==> src/rtl/venc_pkg.sv <==
// Shared constants and types for the rate-1/2, K=3 convolutional encoder
// frame controller.
package venc_pkg;

  localparam int unsigned K        = 3;
  localparam int unsigned TAIL_LEN = K - 1;

  // Generator taps, bit order {x0,x1,x2}: bit K-1 is the newest input bit.
  localparam logic [K-1:0] G0_DEF = 3'b111;
  localparam logic [K-1:0] G1_DEF = 3'b110;

  typedef enum logic [1:0] {
    IDLE,
    DATA,
    TAIL,
    FIN
  } venc_state_e;

  // Modulo-2 sum of the tapped shift-register bits.
  function automatic logic parity(input logic [K-1:0] x, input logic [K-1:0] g);
    return ^(x & g);
  endfunction

endpackage

==> src/rtl/vencoder_frame_ctrl_if.sv <==
// Information-bit input stream and code-bit output stream of the frame
// controller.
//   in_valid/in_bit/in_ready     : information bit handshake (source -> ctrl)
//   out_valid/out_bit/out_ready  : code bit handshake (ctrl -> serializer)
//   out_sof/out_eof              : first/last code bit of a frame
// master = bit source and downstream sink side, slave = controller side.
interface vencoder_frame_ctrl_if;

  logic in_valid;
  logic in_bit;
  logic in_ready;
  logic out_valid;
  logic out_bit;
  logic out_ready;
  logic out_sof;
  logic out_eof;

  modport master (
    output in_valid, in_bit, out_ready,
    input  in_ready, out_valid, out_bit, out_sof, out_eof
  );

  modport slave (
    input  in_valid, in_bit, out_ready,
    output in_ready, out_valid, out_bit, out_sof, out_eof
  );

endinterface

==> src/rtl/venc_shift_core.sv <==
// Encoder shift register with synchronous clear and shift enable.
// Ports:
//   clock, reset (async active-low)
//   clr      : clear the register to zero on the next edge
//   shift_en : shift din in as the newest bit on the next edge
//   din      : bit to shift in
//   p0_d     : G0 parity of the register's next value
//   p1_d     : G1 parity of the register's next value
// The parities look at the next value so the controller can register the
// code bit in the same cycle the register updates.
module venc_shift_core
  import venc_pkg::*;
#(
  parameter logic [K-1:0] G0 = G0_DEF,
  parameter logic [K-1:0] G1 = G1_DEF
) (
  input  logic clock,
  input  logic reset,
  input  logic clr,
  input  logic shift_en,
  input  logic din,
  output logic p0_d,
  output logic p1_d
);

  logic [K-1:0] x;
  logic [K-1:0] x_d;

  // Next value: newest bit enters at the top, oldest falls out at bit 0.
  always_comb begin
    x_d = x;
    if (clr) begin
      x_d = '0;
    end else if (shift_en) begin
      x_d = {din, x[K-1:1]};
    end
  end

  always_ff @(posedge clock or negedge reset) begin
    if (!reset) begin
      x <= '0;
    end else begin
      x <= x_d;
    end
  end

  assign p0_d = parity(x_d, G0);
  assign p1_d = parity(x_d, G1);

endmodule

==> src/rtl/vencoder_frame_ctrl.sv <==
// Frame sequencer for the rate-1/2, K=3 convolutional encoder. Pulls
// frame_len information bits, emits two code bits per information bit
// (G0 then G1), optionally appends K-1 zero tail bits, marks SOF/EOF and
// pulses done after the last output handshake.
// Ports:
//   clock, reset (async active-low)
//   start, frame_len : frame request, sampled in IDLE only
//   bus              : in/out bit streams (vencoder_frame_ctrl_if.slave)
//   busy             : high outside IDLE
//   done             : one-cycle pulse after the frame's last code bit
// Build option: define VENC_TAIL_EN to append the zero tail and flush the
// encoder to state 00.
module vencoder_frame_ctrl
  import venc_pkg::*;
#(
  parameter int unsigned  LEN_W = 16,
  parameter logic [K-1:0] G0    = G0_DEF,
  parameter logic [K-1:0] G1    = G1_DEF
) (
  input  logic                 clock,
  input  logic                 reset,
  input  logic                 start,
  input  logic [LEN_W-1:0]     frame_len,
  vencoder_frame_ctrl_if.slave bus,
  output logic                 busy,
  output logic                 done
);

`ifdef VENC_TAIL_EN
  localparam bit TAIL_EN = 1'b1;
`else
  localparam bit TAIL_EN = 1'b0;
`endif

  venc_state_e      state, state_d;
  logic [LEN_W-1:0] cnt, cnt_d;
  logic             phase, phase_d;
  logic             sof_pend, sof_pend_d;
  logic             ov_q, ov_d;
  logic             ob_q, ob_d;
  logic             sof_q, sof_d;
  logic             eof_q, eof_d;
  logic             done_d;

  logic slot_free, hs, in_rdy_c;
  logic data_take, tail_entry, tail_take, take, din;
  logic last_seg, frame_end, clr;
  logic p0_d, p1_d;

  // Output slot is free when empty or when the G1 bit leaves this cycle.
  assign slot_free = !ov_q || (phase && bus.out_ready);
  assign hs        = ov_q && bus.out_ready;
  assign in_rdy_c  = (state == DATA) && (cnt != '0) && slot_free;

  // First tail bit is injected in the same cycle as the last data G1
  // handshake so the tail keeps the one-bit-per-two-cycles cadence.
  assign data_take  = in_rdy_c && bus.in_valid;
  assign tail_entry = TAIL_EN && (state == DATA) && (cnt == '0) && hs && phase;
  assign tail_take  = TAIL_EN && (state == TAIL) && (cnt != '0) && slot_free;
  assign take       = data_take || tail_entry || tail_take;
  assign din        = data_take ? bus.in_bit : 1'b0;

  // Segment whose final G1 bit carries EOF and ends the frame.
  assign last_seg  = TAIL_EN ? (state == TAIL) : (state == DATA);
  assign frame_end = last_seg && (cnt == '0) && hs && phase;
  assign clr       = (state == IDLE) && start && (frame_len != '0);

  venc_shift_core #(
    .G0 (G0),
    .G1 (G1)
  ) u_core (
    .clock    (clock),
    .reset    (reset),
    .clr      (clr),
    .shift_en (take),
    .din      (din),
    .p0_d     (p0_d),
    .p1_d     (p1_d)
  );

  // Next-state and next-output logic.
  always_comb begin
    state_d    = state;
    cnt_d      = cnt;
    phase_d    = phase;
    sof_pend_d = sof_pend;
    ov_d       = ov_q;
    ob_d       = ob_q;
    sof_d      = sof_q;
    eof_d      = eof_q;
    done_d     = 1'b0;

    case (state)
      IDLE: begin
        if (clr) begin
          state_d    = DATA;
          cnt_d      = frame_len;
          phase_d    = 1'b0;
          sof_pend_d = 1'b1;
        end
      end

      DATA, TAIL: begin
        if (take) begin
          ov_d       = 1'b1;
          phase_d    = 1'b0;
          ob_d       = p0_d;
          sof_d      = sof_pend;
          eof_d      = 1'b0;
          sof_pend_d = 1'b0;
          if (tail_entry) begin
            state_d = TAIL;
            cnt_d   = LEN_W'(TAIL_LEN - 1);
          end else begin
            cnt_d = cnt - 1'b1;
          end
        end else if (hs && !phase) begin
          phase_d = 1'b1;
          ob_d    = p1_d;
          sof_d   = 1'b0;
          eof_d   = last_seg && (cnt == '0);
        end else if (hs) begin
          ov_d    = 1'b0;
          phase_d = 1'b0;
          ob_d    = 1'b0;
          sof_d   = 1'b0;
          eof_d   = 1'b0;
          if (frame_end) begin
            state_d = FIN;
            done_d  = 1'b1;
          end
        end
      end

      FIN: begin
        state_d = IDLE;
      end

      default: begin
        state_d = IDLE;
      end
    endcase
  end

  // State and output registers.
  always_ff @(posedge clock or negedge reset) begin
    if (!reset) begin
      state    <= IDLE;
      cnt      <= '0;
      phase    <= 1'b0;
      sof_pend <= 1'b0;
      ov_q     <= 1'b0;
      ob_q     <= 1'b0;
      sof_q    <= 1'b0;
      eof_q    <= 1'b0;
      busy     <= 1'b0;
      done     <= 1'b0;
    end else begin
      state    <= state_d;
      cnt      <= cnt_d;
      phase    <= phase_d;
      sof_pend <= sof_pend_d;
      ov_q     <= ov_d;
      ob_q     <= ob_d;
      sof_q    <= sof_d;
      eof_q    <= eof_d;
      busy     <= (state_d != IDLE);
      done     <= done_d;
    end
  end

  assign bus.in_ready  = in_rdy_c;
  assign bus.out_valid = ov_q;
  assign bus.out_bit   = ob_q;
  assign bus.out_sof   = sof_q;
  assign bus.out_eof   = eof_q;

endmodule
==> src/flat_wrapper.sv <==
// flat-port wrapper written by rule: the top's interface ports become plain ports
module vencoder_frame_ctrl_flat import venc_pkg::*;
#(
  parameter int unsigned  LEN_W = 16,
  parameter logic [K-1:0] G0    = G0_DEF,
  parameter logic [K-1:0] G1    = G1_DEF
)
  (clock, reset, start, frame_len, busy, done, bus_in_valid, bus_in_bit, bus_out_ready, bus_in_ready, bus_out_valid, bus_out_bit, bus_out_sof, bus_out_eof);
  vencoder_frame_ctrl_if bus_i ();
  input  logic clock;
  input  logic reset;
  input  logic start;
  input  logic [LEN_W-1:0] frame_len;
  output logic busy;
  output logic done;
  input wire logic [$bits(bus_i.in_valid)-1:0] bus_in_valid;
  input wire logic [$bits(bus_i.in_bit)-1:0] bus_in_bit;
  input wire logic [$bits(bus_i.out_ready)-1:0] bus_out_ready;
  output wire logic [$bits(bus_i.in_ready)-1:0] bus_in_ready;
  output wire logic [$bits(bus_i.out_valid)-1:0] bus_out_valid;
  output wire logic [$bits(bus_i.out_bit)-1:0] bus_out_bit;
  output wire logic [$bits(bus_i.out_sof)-1:0] bus_out_sof;
  output wire logic [$bits(bus_i.out_eof)-1:0] bus_out_eof;
  assign bus_i.in_valid = bus_in_valid;
  assign bus_i.in_bit = bus_in_bit;
  assign bus_i.out_ready = bus_out_ready;
  assign bus_in_ready = bus_i.in_ready;
  assign bus_out_valid = bus_i.out_valid;
  assign bus_out_bit = bus_i.out_bit;
  assign bus_out_sof = bus_i.out_sof;
  assign bus_out_eof = bus_i.out_eof;
  vencoder_frame_ctrl #(.LEN_W(LEN_W), .G0(G0), .G1(G1)) u_core (.clock(clock), .reset(reset), .start(start), .frame_len(frame_len), .bus(bus_i), .busy(busy), .done(done));
endmodule
==> config.mk <==
export PLATFORM = ihp-sg13g2
export DESIGN_NAME = vencoder_frame_ctrl_flat
export DESIGN_NICKNAME = d
export VERILOG_FILES = /design/src/rtl/venc_pkg.sv /design/src/rtl/vencoder_frame_ctrl_if.sv /design/src/rtl/venc_shift_core.sv /design/src/rtl/vencoder_frame_ctrl.sv /design/src/flat_wrapper.sv
export SDC_FILE = /design/constraint.sdc
export NUM_CORES = 1
export LEC_CHECK = 0
export CAP_MARGIN = 20
export CORE_MARGIN = 20
export CORE_UTILIZATION = 47
export CTS_CLUSTER_DIAMETER = 100
export CTS_CLUSTER_SIZE = 4
export DETAILED_ROUTE_END_ITERATION = 6
export DONT_BUFFER_PORTS = 1
export GPL_TIMING_DRIVEN = 0
export PLACE_DENSITY = 0.76
export SLEW_MARGIN = 25
export SYNTH_ARGS = -nofsm -noshare
export SYNTH_HDL_FRONTEND = slang
export SYNTH_SLANG_ARGS = --single-unit
==> constraint.sdc <==
create_clock -name clock -period 1.2 [get_ports clock]
set_input_delay 0.12 -clock clock [delete_from_list [all_inputs] [get_ports clock]]
set_output_delay 0.12 -clock clock [all_outputs]
set_load 0.02 [all_outputs]
==> ihp-sg13g2_excerpts/config.mk <==
# Excerpt of ihp-sg13g2/config.mk
# The design's config.mk overrides what is set with ?=.
export DONT_USE_CELLS += \
sg13g2_lgcp_1 \
sg13g2_sighold \
sg13g2_slgcp_1 \
sg13g2_dfrbp_2
export IO_PLACER_V ?= Metal2
export IO_PLACER_H ?= Metal3
export CORE_MARGIN ?= 17.5
export PLACE_DENSITY ?= 0.65
export MIN_ROUTING_LAYER    ?= Metal2
export MAX_ROUTING_LAYER    ?= Metal5
==> ihp-sg13g2_excerpts/tech.lef <==
# Excerpt of ihp-sg13g2/lef/sg13g2_tech.lef
LAYER Metal2
  TYPE ROUTING ;
  DIRECTION VERTICAL ;
  PITCH 0.48 ;
  WIDTH 0.20 ;
END Metal2
LAYER Metal3
  TYPE ROUTING ;
  DIRECTION HORIZONTAL ;
  PITCH 0.42 ;
  WIDTH 0.20 ;
END Metal3
LAYER Metal4
  TYPE ROUTING ;
  DIRECTION VERTICAL ;
  PITCH 0.48 ;
  WIDTH 0.20 ;
END Metal4
LAYER Metal5
  TYPE ROUTING ;
  DIRECTION HORIZONTAL ;
  PITCH 0.42 ;
  WIDTH 0.20 ;
END Metal5
# Excerpt of ihp-sg13g2/lef/sg13g2_stdcell.lef
SITE CoreSite
  CLASS CORE ;
  SIZE 0.48 BY 3.78 ;
END CoreSite
==> ihp-sg13g2_excerpts/setRC.tcl <==
# Excerpt of ihp-sg13g2/setRC.tcl
# Resistance in kohm and capacitance in pF, per um of wire. Final timing uses extracted values instead.
set_layer_rc -layer Metal2 -resistance 2.53519E-03 -capacitance 1.69121E-04
set_layer_rc -layer Metal3 -resistance 1.54329E-03 -capacitance 1.82832E-04
set_layer_rc -layer Metal4 -resistance 6.31424E-04 -capacitance 1.66454E-04
set_layer_rc -layer Metal5 -resistance 6.84051E-04 -capacitance 8.57431E-05
set_wire_rc -signal -resistance 2.07259E-03 -capacitance 1.73072E-04
set_wire_rc -clock -resistance 2.48603E-03 -capacitance 1.44812E-04
==> ihp-sg13g2_excerpts/cells.lib <==
/* An excerpt, not the whole library; the values are those that the flow read. Cells: for some kinds
   of gate, the type with the most instances after synthesis of the first run. It also covers part
   of the worst setup path after layout of the first run. Delay tables are given for some arcs of
   that path, cut to the rows and columns near its slews and loads. Where several tables fit an
   arc's edges, the slowest sets its delay; tables that set no delay on this path are left out.
   Other cells, attributes and tables are omitted. */
/* ihp-sg13g2/lib/sg13g2_stdcell_typ_1p20V_25C.lib */
library (sg13g2_stdcell_typ_1p20V_25C) {
  delay_model : table_lookup;
  capacitive_load_unit (1,pf);
  leakage_power_unit : "1pW";
  time_unit : "1ns";
  voltage_unit : "1V";
  input_threshold_pct_fall : 50;
  input_threshold_pct_rise : 50;
  nom_temperature : 25;
  nom_voltage : 1.2;
  output_threshold_pct_fall : 50;
  output_threshold_pct_rise : 50;
  slew_lower_threshold_pct_fall : 20;
  slew_lower_threshold_pct_rise : 20;
  slew_upper_threshold_pct_fall : 80;
  slew_upper_threshold_pct_rise : 80;
  operating_conditions (sg13g2_stdcell_typ_1p20V_25C) {
    process : 1;
    temperature : 25;
    voltage : 1.2;
  }
  lu_table_template (TIMING_DELAY_7x7ds1) {
    variable_1 : input_net_transition;
    variable_2 : total_output_net_capacitance;
  }
  cell (sg13g2_a22oi_1) {
    area : 10.8486;
    cell_leakage_power : 138.865;
    pin (Y) {
      direction : "output";
      function : "!((A1*A2)+(B1*B2))";
      max_capacitance : 0.3;
      timing () {
        related_pin : "A2";
        timing_sense : negative_unate;
        timing_type : combinational;
        when : "(A1 * B1)";
        cell_rise (TIMING_DELAY_7x7ds1) {
          index_1 ("0.0186, 0.0966, 0.174, 0.3294");
          index_2 ("0.001, 0.0234");
          values ( \
            "0.0613914, 0.19217", \
            "0.0914372, 0.225951", \
            "0.110246, 0.254308", \
            "0.135567, 0.304329" \
          );
        }
      }
    }
    pin (A1) {
      direction : "input";
      capacitance : 0.00310361;
    }
    pin (A2) {
      direction : "input";
      capacitance : 0.00309569;
    }
    pin (B1) {
      direction : "input";
      capacitance : 0.00303787;
    }
    pin (B2) {
      direction : "input";
      capacitance : 0.00301539;
    }
  }
  cell (sg13g2_buf_4) {
    area : 14.5152;
    pin (X) {
      direction : "output";
      function : "A";
      max_capacitance : 1.2;
      timing () {
        related_pin : "A";
        timing_sense : positive_unate;
        timing_type : combinational;
        cell_rise (TIMING_DELAY_7x7ds1) {
          index_1 ("0.0186, 0.0966, 0.174");
          index_2 ("0.001, 0.0936");
          values ( \
            "0.0708627, 0.146472", \
            "0.112562, 0.189354", \
            "0.142069, 0.221334" \
          );
        }
      }
    }
    pin (A) {
      direction : "input";
      capacitance : 0.00370215;
    }
  }
  cell (sg13g2_dfrbpq_1) {
    area : 48.9888;
    cell_leakage_power : 510.516;
    pin (Q) {
      direction : "output";
      function : "IQ";
      max_capacitance : 0.3;
    }
    pin (CLK) {
      direction : "input";
      capacitance : 0.00276968;
    }
    pin (D) {
      direction : "input";
      capacitance : 0.00141962;
    }
    pin (RESET_B) {
      direction : "input";
      capacitance : 0.00508666;
    }
    ff (IQ,IQN) {
      clear : "RESET_B'";
      clocked_on : "CLK";
      next_state : "D";
    }
  }
  cell (sg13g2_dfrbpq_2) {
    area : 50.8032;
    pin (Q) {
      direction : "output";
      function : "IQ";
      max_capacitance : 0.6;
      timing () {
        related_pin : "CLK";
        timing_sense : non_unate;
        timing_type : rising_edge;
        cell_fall (TIMING_DELAY_7x7ds1) {
          index_1 ("0.0186, 0.0966, 0.174");
          index_2 ("0.001, 0.0468");
          values ( \
            "0.166796, 0.229169", \
            "0.204373, 0.266674", \
            "0.229688, 0.291984" \
          );
        }
      }
    }
    pin (CLK) {
      direction : "input";
      capacitance : 0.00277906;
    }
    pin (D) {
      direction : "input";
      capacitance : 0.00142328;
    }
    pin (RESET_B) {
      direction : "input";
      capacitance : 0.00513072;
    }
    ff (IQ,IQN) {
      clear : "RESET_B'";
      clocked_on : "CLK";
      next_state : "D";
    }
  }
  cell (sg13g2_inv_1) {
    area : 5.4432;
    cell_leakage_power : 63.0032;
    pin (Y) {
      direction : "output";
      function : "!(A)";
      max_capacitance : 0.3;
    }
    pin (A) {
      direction : "input";
      capacitance : 0.00286745;
    }
  }
  cell (sg13g2_nand2_1) {
    area : 7.2576;
    cell_leakage_power : 81.2456;
    pin (Y) {
      direction : "output";
      function : "!(A*B)";
      max_capacitance : 0.3;
    }
    pin (A) {
      direction : "input";
      capacitance : 0.00288593;
    }
    pin (B) {
      direction : "input";
      capacitance : 0.00297812;
    }
  }
  cell (sg13g2_nand2_2) {
    area : 10.8864;
    pin (Y) {
      direction : "output";
      function : "!(A*B)";
      max_capacitance : 0.6;
      timing () {
        related_pin : "B";
        timing_sense : negative_unate;
        timing_type : combinational;
        cell_fall (TIMING_DELAY_7x7ds1) {
          index_1 ("0.0186, 0.0966");
          index_2 ("0.001, 0.0468");
          values ( \
            "0.0335398, 0.133185", \
            "0.0573555, 0.170153" \
          );
        }
      }
    }
    pin (A) {
      direction : "input";
      capacitance : 0.00559162;
    }
    pin (B) {
      direction : "input";
      capacitance : 0.00571313;
    }
  }
  cell (sg13g2_nand4_1) {
    area : 10.8864;
    pin (Y) {
      direction : "output";
      function : "!(A*B*C*D)";
      max_capacitance : 0.3;
      timing () {
        related_pin : "C";
        timing_sense : negative_unate;
        timing_type : combinational;
        cell_fall (TIMING_DELAY_7x7ds1) {
          index_1 ("0.0186, 0.0966");
          index_2 ("0.001, 0.0234");
          values ( \
            "0.0791897, 0.257114", \
            "0.10484, 0.287102" \
          );
        }
      }
    }
    pin (A) {
      direction : "input";
      capacitance : 0.00287103;
    }
    pin (B) {
      direction : "input";
      capacitance : 0.00301034;
    }
    pin (C) {
      direction : "input";
      capacitance : 0.00302907;
    }
    pin (D) {
      direction : "input";
      capacitance : 0.00299934;
    }
  }
  cell (sg13g2_nor4_2) {
    area : 21.7728;
    pin (Y) {
      direction : "output";
      function : "!(A+B+C+D)";
      max_capacitance : 0.6;
      timing () {
        related_pin : "B";
        timing_sense : negative_unate;
        timing_type : combinational;
        cell_rise (TIMING_DELAY_7x7ds1) {
          index_1 ("0.0186, 0.0966, 0.174");
          index_2 ("0.001, 0.0468, 0.078");
          values ( \
            "0.106402, 0.381209, 0.565723", \
            "0.131772, 0.407908, 0.592791", \
            "0.148284, 0.429142, 0.614416" \
          );
        }
      }
    }
    pin (A) {
      direction : "input";
      capacitance : 0.00575888;
    }
    pin (B) {
      direction : "input";
      capacitance : 0.00571716;
    }
    pin (C) {
      direction : "input";
      capacitance : 0.00567206;
    }
    pin (D) {
      direction : "input";
      capacitance : 0.00553397;
    }
  }
  cell (sg13g2_o21ai_1) {
    area : 9.072;
    cell_leakage_power : 126.64;
    pin (Y) {
      direction : "output";
      function : "!((A1+A2)*B1)";
      max_capacitance : 0.3;
      timing () {
        related_pin : "A1";
        timing_sense : negative_unate;
        timing_type : combinational;
        cell_rise (TIMING_DELAY_7x7ds1) {
          index_1 ("0.0966, 0.174, 0.3294");
          index_2 ("0.001, 0.0234");
          values ( \
            "0.0953483, 0.256032", \
            "0.113884, 0.283765", \
            "0.14018, 0.334521" \
          );
        }
      }
    }
    pin (A1) {
      direction : "input";
      capacitance : 0.00337155;
    }
    pin (A2) {
      direction : "input";
      capacitance : 0.0033406;
    }
    pin (B1) {
      direction : "input";
      capacitance : 0.00320963;
    }
  }
}
== Use of the excerpt's cells after synthesis of the first run ==
{| class="wikitable"
|+ Cells by type
! cell type !! count !! total area (um^2)
|-
| o21ai_1 || 37 || 335.7
|-
| dfrbpq_1 || 28 || 1371.7
|-
| nand2_1 || 27 || 196.0
|-
| inv_1 || 14 || 76.2
|-
| a22oi_1 || 11 || 119.3
|-
| nand4_1 || 6 || 65.3
|-
| nor4_2 || 2 || 43.5
|-
| buf_4 || 1 || 14.5
|-
| nand2_2 || 1 || 10.9
|-
| other types (25) || 88 || 945.3
|-
| all cells || 215 || 3178.4
|}

== Cell delays on the worst setup path of the routed design of the first run ==
With extracted wires. A load is pins plus wire; the timer also models wire resistance, so a delay can differ from the table's value at that load.

* Path kind: register -> register
* Launch clock arrival: 0.2050 ns

{| class="wikitable"
|+ Arcs
! cell type !! arc !! transitions !! input wire delay (ns) !! input slew (ns) !! fanout !! output load (pF) !! arc delay (ns)
|-
| dfrbpq_2 || CLK->Q || rise->fall || 0.0000 || 0.0579 || 2 || 0.0143 || 0.2037
|-
| nor4_2 || B->Y || fall->rise || 0.0002 || 0.0350 || 2 || 0.0149 || 0.1949
|-
| buf_2 || A->X || rise->rise || 0.0002 || 0.1793 || 2 || 0.0139 || 0.1394
|-
| nand4_1 || C->Y || rise->fall || 0.0003 || 0.0447 || 2 || 0.0096 || 0.1564
|-
| o21ai_1 || A1->Y || fall->rise || 0.0001 || 0.1425 || 1 || 0.0048 || 0.1346
|-
| buf_4 || A->X || rise->rise || 0.0000 || 0.1031 || 2 || 0.0302 || 0.1393
|-
| buf_8 || A->X || rise->rise || 0.0001 || 0.0480 || 5 || 0.0318 || 0.0820
|-
| nand2_2 || B->Y || rise->fall || 0.0005 || 0.0296 || 7 || 0.0365 || 0.1152
|-
| a22oi_1 || A2->Y || fall->rise || 0.0005 || 0.1263 || 1 || 0.0032 || 0.1123
|}

* Arrival: 1.4849 ns
* Data required time: 1.2781 ns
* Setup slack: -0.2068 ns

==> impl_metrics.yaml, run 1 <==
flow_run:
  max_cap_viol_count: 0
layout:
  fin_util_pct: 59.96
  antennaDiodeCount: 0
  final_nets: 279
  design_area_um2: 3906
  fillers: 313
  area_growth_pct: 22.89
  fin_cells: 258
  drive_above_1_share_pct: 20.93
timing:
  drv_fanout: 0
  hold_viol: 0
  fin_skew_ps: 6.873
  tightest_slew_ps: 382.5
  setup_ws_ps: -206.8
  slew_violations: 0
  final.min_clock_period_ps: 1407
  fin_hold_ws_ps: 14.72
  fin_crit_sh_pct: 117.2
  clock.fmax_mhz: 710.8
  rsz0062_at_grt: "true"
  finalSetupTns_ps: -4197
  slew_headroom_pct: 84.75
  setup_viol: 27
synth:
  synth.top_cell.area_share_pct: 43.16
  yosys-top-cells-area: "dfrbpq_1 43%, o21ai_1 11%, nand2_1 6.2%"
  yosysWarnings: 1
  synth_flop_cell: "dfrbpq_1"
  synth_common_cells: "37 x o21ai_1, 28 x dfrbpq_1, 27 x nand2_1, 14 x inv_1"
  syn-cell-area_um2: 3179
  synth_seq_area_share_pct: 43.16
  ys_ff_latch: 28
  syn_inst: 215
  synth_most_common_cell: "o21ai_1"
  yosysTopAreaCell: "dfrbpq_1"
  synth_fp_nets: 237
  synth_area_per_cell_um2: 14.79
  synth_cell_types: 34
setup_path:
  worstPathArrival_ps: 1480
  critPathKind: "register to register"
  cp-end-kind: "register"
  start_kind: "register"
  startpoint: "u_core.cnt[4]"
  cp.required_ps: 1280
  cpMaxStageDelayCell: "dfrbpq_2"
  cp_num_buf_inv: 3
  worstPathMaxFanout: 7
  cp_top_family: "simple AND/OR/NAND/NOR gates"
  r2r-start: "u_core.cnt[4]"
  path_cells: "nor4_2, buf_2, nand4_1, o21ai_1, buf_4, buf_8, nand2_2, a22oi_1"
  critPathMaxStageDelay_ps: 200
floorplanning:
  core_area_um2: 6516
  initial_utilization_pct: 48.79
  rows: 21
  dieArea_um2: 14940
  ios: 29
  tap_cells: 0
  dieHeight_um: 122.2
  die_x_um: 122.2
cts:
  cts-root-buf: "buf_4"
  clock_latency_ps: 210
  cts_tree: "built"
  numCtsBuffers: 5
  cts_max_path_buffers: 2
  clkTransAtPathRegs_ps: 60
  h-tree-depth: 2
  clock_sinks: 28
place:
  placed_area_um2: 3271
  gp_congestion: 0.4878
  numPortBuffers: 0
  dpl.cell_count: 225
  dp_hpwl_mm: 5.085
routing:
  drt-initial-drc-count: 217
  first_pass_iters: 4
  wl_per_cell_um: 30.45
  drc_errors: 0
  via_count: 1888
  wl_metal2_mm: 3.777
  routed_via_density: 7.318
  dr_wl_metal4_um: 722
  metal3_length_mm: 3.357
  wl_mm: 7.857
  ant_nets: 0
power:
  p_leak_nw: 196.1
  powerDensity_nw_per_um2: 914.9
  peakVddDrop_uv: 5499
run_status:
  failed_checks: "setup timing"
  status: "finished, violations left"
grt:
  antenna_found_initial: 0
  grt_overflow_total: 0
  grt.total_usage_pct: 7.043
  grt_pass1_wl_mm: 11.41
  grt_start_max_net_pins: 29
  grt_pass1_vias: 1777
hold_path:
  hold_class: "input port to async pin"
per-stage QoR:
step | total power, W | setup WS [ps]
CTS | 0.003446 | -145.6
global placement | 0.002718 | -340.6
finish | 0.003574 | -206.8
detailed placement | 0.002769 | -564.9
floorplan | 0.002547 | -95.19
global route | 0.003729 | -270.5
cells by family (layout without fill, tap and decap cells):
group | after synthesis | after routing | synth area share, %
xor gates and xnor gates | 3 | 3 | 1.370
muxes | 2 | 2 | 1.142
DFF | 28 | 28 | 43.16
AOI/OAI and AO/OA | 69 | 69 | 21.85
and+or+nand+nor | 88 | 88 | 25.57
buffers and inverters | 25 | 68 | 6.907
area by class of cell:
type                       count  area (um2)  area share, %
multi-input combinational    162        1655          42.36
timing repair buffer          35       517.1          13.24
buffer                        11       181.4          4.645
inverter                      14       76.20          1.951
clock buffer                   8       94.35          2.415
sequential                    28        1383          35.39
worst paths after layout:
path / slack (ps) / endpoint / cells past startpoint
min: 10 / u_core.cnt[12] / 0
max reg2reg: -210 / u_core.cnt[2] / 8
min reg2reg: 310 / u_core.bus.out_sof / 2
min in group clock: 30 / u_core.u_core.x[2] / 2
max: -210 / u_core.cnt[2] / 8
max in group asynchronous: 1160 / u_core.cnt[10] / 0
where the power goes:
part           switching, W  internal [W]
sequential         0.000260       0.00173
clock              0.000220      0.000183
combinational      0.000575      0.000603
sequential cells by signal, indices dropped and copies added, names as in the netlist:
register,count
u_core.sof_pend,1
u_core.bus.out_sof,1
u_core.bus.out_bit,1
u_core.phase,1
u_core.busy,1
u_core.cnt,16
u_core.u_core.x,2
u_core.bus.out_valid,1
u_core.done,1
u_core.state,2
u_core.bus.out_eof,1
per-layer routing:
| metal | share of wire (%) | up-vias | global-route usage, % |
|---|---|---|---|
| Metal1 | - | 879 | - |
| Metal2 | 48 | 891 | 17.92 |
| Metal3 | 43 | 118 | 10.30 |
| Metal5 | 0 | - | 0 |
| Metal4 | 9.2 | 0 | 1.006 |
cells in the final DEF, fill, tap and decap left out, drive strengths merged, types with 7 or more instances in the layout:
cell type,n
nand2,28
dfrbpq,28
nand2b,8
a22oi,11
nand3,11
o21ai,37
nor2,9
a21oi,12
nor3,10
inv,14
nor4,7
buf,54
repair_timing:
item / in CTS / in global routing
resized for setup: 40 / 10
pin swaps: 22 / 17
setup endpoints to repair: 27 / 29
hold buffers: 0 / 0
setup buffers: 18 / 8
gates cloned: 0 / 0
No activity file was read; power rests on OpenSTA's default activity.
==> inputs of run 2 (changes only) <==
==> constraint.sdc (replaced) <==
create_clock -name clock -period 1.2 [get_ports clock]
set_input_delay 0.12 -clock clock [delete_from_list [all_inputs] [get_ports clock]]
set_output_delay 0.12 -clock clock [all_outputs]
set_load 0.01 [all_outputs]
==> run 2 against run 1 <==
The flow still finishes with violations (setup timing). Global-route usage hardly changed. Via count unchanged. Final cell count is the same. First-iteration DRC count is the same. Sequential cell count is the same. Cell area stayed put. Combinational power hardly changed. Sequential power barely moved. Sequential share of layout area unchanged.
==> impl_metrics.yaml, run 2 (same netlist as run 1, synthesis figures left out) <==
power:
  combPwrFrac_pct: 33.0
  post-layout-total-power_w: 0.003551
  p_leak_nw: 196.1
  powerDensity_nw_per_um2: 909.1
  p_int_w: 0.002519
  switching_share_pct: 29.07
  p_clk_share_pct: 11.4
  peakVddDrop_uv: 5408
  seq_power_share_pct: 55.7
  p_sw_w: 0.001032
cts:
  cts_tree: "built"
  numCtsBuffers: 5
  h-tree-depth: 2
  cts-root-buf: "buf_4"
  clock_latency_ps: 210
  cts_max_path_buffers: 2
  clock_sinks: 28
  clkTransAtPathRegs_ps: 60
  hold_buffers: 0
timing:
  rsz0062_at_grt: "true"
  fin_crit_sh_pct: 117.2
  clock.fmax_mhz: 710.8
  fin_skew_ps: 6.873
  setup_viol: 26
  slew_headroom_pct: 86.18
  hold_viol: 0
  drv_fanout: 0
  tightest_slew_ps: 346.5
  slew_violations: 0
  setup_ws_ps: -206.8
  finalSetupTns_ps: -4150
  final.min_clock_period_ps: 1407
setup_path:
  cp-end-kind: "register"
  cp.required_ps: 1280
  ff2ff_path_depth: 8
  critPathMaxStageDelay_ps: 200
  worstPathMaxFanout: 7
  path_cells: "nor4_2, buf_2, nand4_1, o21ai_1, buf_4, buf_8, nand2_2, a22oi_1"
  start_kind: "register"
  cpMaxStageDelayCell: "dfrbpq_2"
  worstPathArrival_ps: 1480
  critPathKind: "register to register"
floorplanning:
  dieHeight_um: 122.2
  tap_cells: 0
  ios: 29
  core_area_um2: 6516
  dieArea_um2: 14940
  initial_utilization_pct: 48.79
  die_x_um: 122.2
  rows: 21
routing:
  routed_via_density: 7.318
  wl_per_cell_um: 30.45
  wl_mm: 7.857
  first_pass_iters: 4
  drt-initial-drc-count: 217
  ant_nets: 0
  drc_errors: 0
  via_count: 1888
grt:
  grt_overflow_total: 0
  grt_pass1_wl_mm: 11.42
  antenna_found_initial: 0
  grt.total_usage_pct: 7.050
  grt_start_max_net_pins: 29
  grt_pass1_vias: 1777
place:
  dp_hpwl_mm: 5.085
  placed_area_um2: 3271
  dpl.cell_count: 225
  gp_congestion: 0.4878
  numPortBuffers: 0
layout:
  top_register: "u_core.cnt"
  fin_cells: 258
  largest_register_ffs: 16
  fin_util_pct: 59.96
  mostFrequentLayoutCell: "o21ai_1"
  area_growth_pct: 22.89
  layout_common_cells: "37 x o21ai_1, 26 x buf_1, 24 x nand2_1, 22 x dfrbpq_1, 14 x inv_1"
  largestRegisters: "u_core.cnt (16), u_core.state (2), u_core.u_core.x (2)"
  drive_above_1_share_pct: 20.93
  fillers: 313
  design_area_um2: 3906
  final_nets: 279
  antennaDiodeCount: 0
run_status:
  failed_checks: "setup timing"
  status: "finished, violations left"
flow_run:
  max_cap_viol_count: 0
hold_path:
  hold_class: "input port to async pin"
[run 2: per-layer routing]
| layer | GRT usage, % | wire, um | up-vias |
|---|---|---|---|
| Metal1 | - | - | 879 |
| Metal2 | 17.95 | 3777 | 891 |
| Metal3 | 10.30 | 3357 | 118 |
| Metal4 | 1.006 | 722 | 0 |
| Metal5 | 0 | 0 | - |
[run 2: repair_timing]
action / in CTS / in global routing
resized for setup: 40 / 10
setup buffers: 18 / 8
setup endpoints to repair: 27 / 29
pin swaps: 22 / 17
[run 2: power groups by stage]
stage	Combinational (W)	Clock (W)	Sequential [W]
2_1_floorplan	0.000604	0	0.00192
3_3_place_gp	0.000715	0	0.00198
3_5_place_dp	0.000754	0	0.00199
4_1_cts	0.00105	0.000403	0.00197
5_1_grt	0.00126	0.000444	0.00200
6_report	0.00117	0.000403	0.00198
[run 2: worst max-delay path: cells and delay by family (launching register included)]
family	cells	cell delay, ps
AND/OR/NAND/NOR	3	470
AO/OA/AOI/OAI	2	240
flip-flops	1	200
buffers and inverters	3	360
[run 2: per-stage QoR]
step / setup slack [ps] / hold slack (ps)
6_report: -206.8 / 14.72
5_1_grt: -270.5 / 6.333
4_1_cts: -145.6 / 23.77
3_5_place_dp: -564.9 / 234.0
3_3_place_gp: -340.6 / 234.3
2_1_floorplan: -95.19 / 217.0
[run 2: path summary, 6_finish.rpt]
check	from	endpoint	slack, ps
max	u_core.cnt[4]	u_core.cnt[2]	-210
max reg2reg	u_core.cnt[4]	u_core.cnt[2]	-210
min	reset	u_core.cnt[12]	10
min reg2reg	u_core.sof_pend	u_core.bus.out_sof	310
max in group asynchronous	reset	u_core.cnt[10]	1160
min in group clock	bus_in_bit	u_core.u_core.x[2]	30
[run 2: layout make-up]
type                       count  area, um2  share of cell area (%)
sequential                    28       1383                   35.39
multi-input combinational    162       1655                   42.36
inverter                      14      76.20                   1.951
clock buffer                   8      94.35                   2.415
buffer                        11      181.4                   4.645
timing repair buffer          35      517.1                   13.24
==> inputs of run 3 (changes only) <==
--- a/config.mk
+++ b/config.mk
@@ -13,7 +13,7 @@
 export DETAILED_ROUTE_END_ITERATION = 6
 export DONT_BUFFER_PORTS = 1
 export GPL_TIMING_DRIVEN = 0
-export PLACE_DENSITY = 0.76
+export PLACE_DENSITY = 0.72
 export SLEW_MARGIN = 25
 export SYNTH_ARGS = -nofsm -noshare
 export SYNTH_HDL_FRONTEND = slang
==> run 3 against run 2 <==
The run still ends with setup timing unresolved. Clock power is 2% lower. Critical path type unchanged. Core utilization is 0.33 points lower. Hold slack worse by 0.94 ps. Final cell count is 0.39% higher. Fmax is 1.7% higher. Highest routed layer unchanged. Non-clock buffer count is 1 higher.
==> impl_metrics.yaml, run 3 (same netlist as run 1, synthesis figures left out) <==
run_status:
  status: "finished, violations left"
  failed_checks: "setup timing"
floorplanning:
  die_x_um: 122.2
  dieArea_um2: 14940
  tap_cells: 0
  initial_utilization_pct: 48.79
  ios: 29
  rows: 21
  dieHeight_um: 122.2
  core_area_um2: 6516
timing:
  slew_headroom_pct: 87.59
  setup_viol: 26
  setup_ws_ps: -183.4
  finalSetupTns_ps: -3288
  final.min_clock_period_ps: 1383
  hold_viol: 0
  tightest_slew_ps: 311.2
  drv_fanout: 0
  clock.fmax_mhz: 722.8
  rsz0062_at_grt: "true"
  fin_crit_sh_pct: 115.3
  fin_skew_ps: 4.855
  slew_violations: 0
grt:
  grt_start_max_net_pins: 29
  grt.total_usage_pct: 6.873
  grt_pass1_wl_mm: 11.13
  grt_overflow_total: 0
  antenna_found_initial: 0
  grt_pass1_vias: 1751
layout:
  fin_util_pct: 59.62
  fin_cells: 259
  top_register: "u_core.cnt"
  mostFrequentLayoutCell: "o21ai_1"
  drive_above_1_share_pct: 22.78
  layout_common_cells: "37 x o21ai_1, 28 x buf_1, 21 x nand2_1, 19 x dfrbpq_1, 14 x inv_1"
  final_nets: 280
  largestRegisters: "u_core.cnt (16), u_core.state (2), u_core.u_core.x (2)"
  antennaDiodeCount: 0
  fillers: 339
  area_growth_pct: 22.20
  largest_register_ffs: 16
routing:
  routed_via_density: 7.073
  ant_nets: 0
  wl_per_cell_um: 28.59
  first_pass_iters: 4
  drc_errors: 0
  drt-initial-drc-count: 167
  wl_mm: 7.405
  via_count: 1832
cts:
  cts-root-buf: "buf_4"
  clock_sinks: 28
  numCtsBuffers: 5
  clkTransAtPathRegs_ps: 50
  cts_max_path_buffers: 2
  h-tree-depth: 2
  cts_tree: "built"
  clock_latency_ps: 200
power:
  switching_share_pct: 28.40
  combPwrFrac_pct: 32.6
  peakVddDrop_uv: 7725
  p_int_w: 0.002502
  p_leak_nw: 191.8
  seq_power_share_pct: 56.1
  post-layout-total-power_w: 0.003495
  p_sw_w: 0.0009925
  p_clk_share_pct: 11.3
  powerDensity_nw_per_um2: 899.7
place:
  gp_congestion: 0.4853
  dp_hpwl_mm: 4.965
  preCtsSetupSlack_ps: -519.8
  dpl.cell_count: 225
  numPortBuffers: 0
setup_path:
  cp-end-kind: "register"
  start_kind: "register"
  worstPathArrival_ps: 1470
  worstPathMaxFanout: 8
  critPathKind: "register to register"
  ff2ff_path_depth: 10
  cp.required_ps: 1290
flow_run:
  max_cap_viol_count: 0
hold_path:
  hold_class: "input port to async pin"
-- run 3: cell types whose count changed in the layout (fill, tap and decap cells not counted), moves of 2 or more --
cell,before,now
buf_8,9,5
buf_4,7,10
dfrbpq_1,22,19
dfrbpq_2,6,9
nand2_1,24,21
nand2_2,4,7
buf_1,26,28
-- run 3: final timing paths --
kind | from | end | slack (ps)
max in group asynchronous | reset | u_core.cnt[15] | 1160
worst min-delay path | reset | u_core.cnt[12] | 10
min in group clock | bus_in_bit | u_core.u_core.x[2] | 20
worst min register to register | u_core.sof_pend | u_core.sof_pend | 310
worst max register to register | u_core.cnt[5] | u_core.cnt[12] | -180
worst max-delay path | u_core.cnt[5] | u_core.cnt[12] | -180
-- run 3: layout make-up --
class	instances	area [um2]	area share (%)
Multi-Input combinational cell	162	1664	42.83
Sequential cell	28	1388	35.73
Timing Repair Buffer	36	480.8	12.38
Buffer	11	181.4	4.671
Clock buffer	8	94.35	2.429
Inverter	14	76.20	1.962
-- run 3: critical path, cell delays in order (launching register included) --
cell and delay [ps]:
dfrbpq_2 200, nor4_2 160, buf_1 110, and4_2 190, a221oi_1 90, buf_2 120
buf_8 90, buf_16 70, buf_16 70, o21ai_1 90, o21ai_1 60
-- run 3: layer usage --
metal | wire length [um] | vias up | share of wire (%) | GRT usage (%)
Metal5 | 0 | - | 0 | 0
Metal4 | 559 | 0 | 7.5 | 0.5193
Metal3 | 3374 | 108 | 46 | 11.26
Metal2 | 3471 | 847 | 47 | 16.36
Metal1 | - | 877 | - | -
-- run 3: through the flow --
step           hold slack, ps  instance area, um2
6_report                13.78                3885
5_1_grt                 3.107                3885
4_1_cts                 16.70                3765
3_5_place_dp            231.6                3271
3_3_place_gp            231.5                3199
2_1_floorplan           217.0                3199
-- run 3: power by group through the flow --
stage | Sequential, W | Combinational, W | Clock [W]
6_report | 0.00196 | 0.00114 | 0.000394
5_1_grt | 0.00199 | 0.00123 | 0.000441
4_1_cts | 0.00195 | 0.00107 | 0.000406
3_5_place_dp | 0.00199 | 0.000746 | 0
3_3_place_gp | 0.00198 | 0.000716 | 0
2_1_floorplan | 0.00192 | 0.000604 | 0
-- run 3: timing repair --
item / CTS / global route
setup buffers: 19 / 9
pin swaps: 23 / 18
hold buffers: 0 / 0
gates resized for setup: 39 / 16
endpoints found under the setup margin: 27 / 29
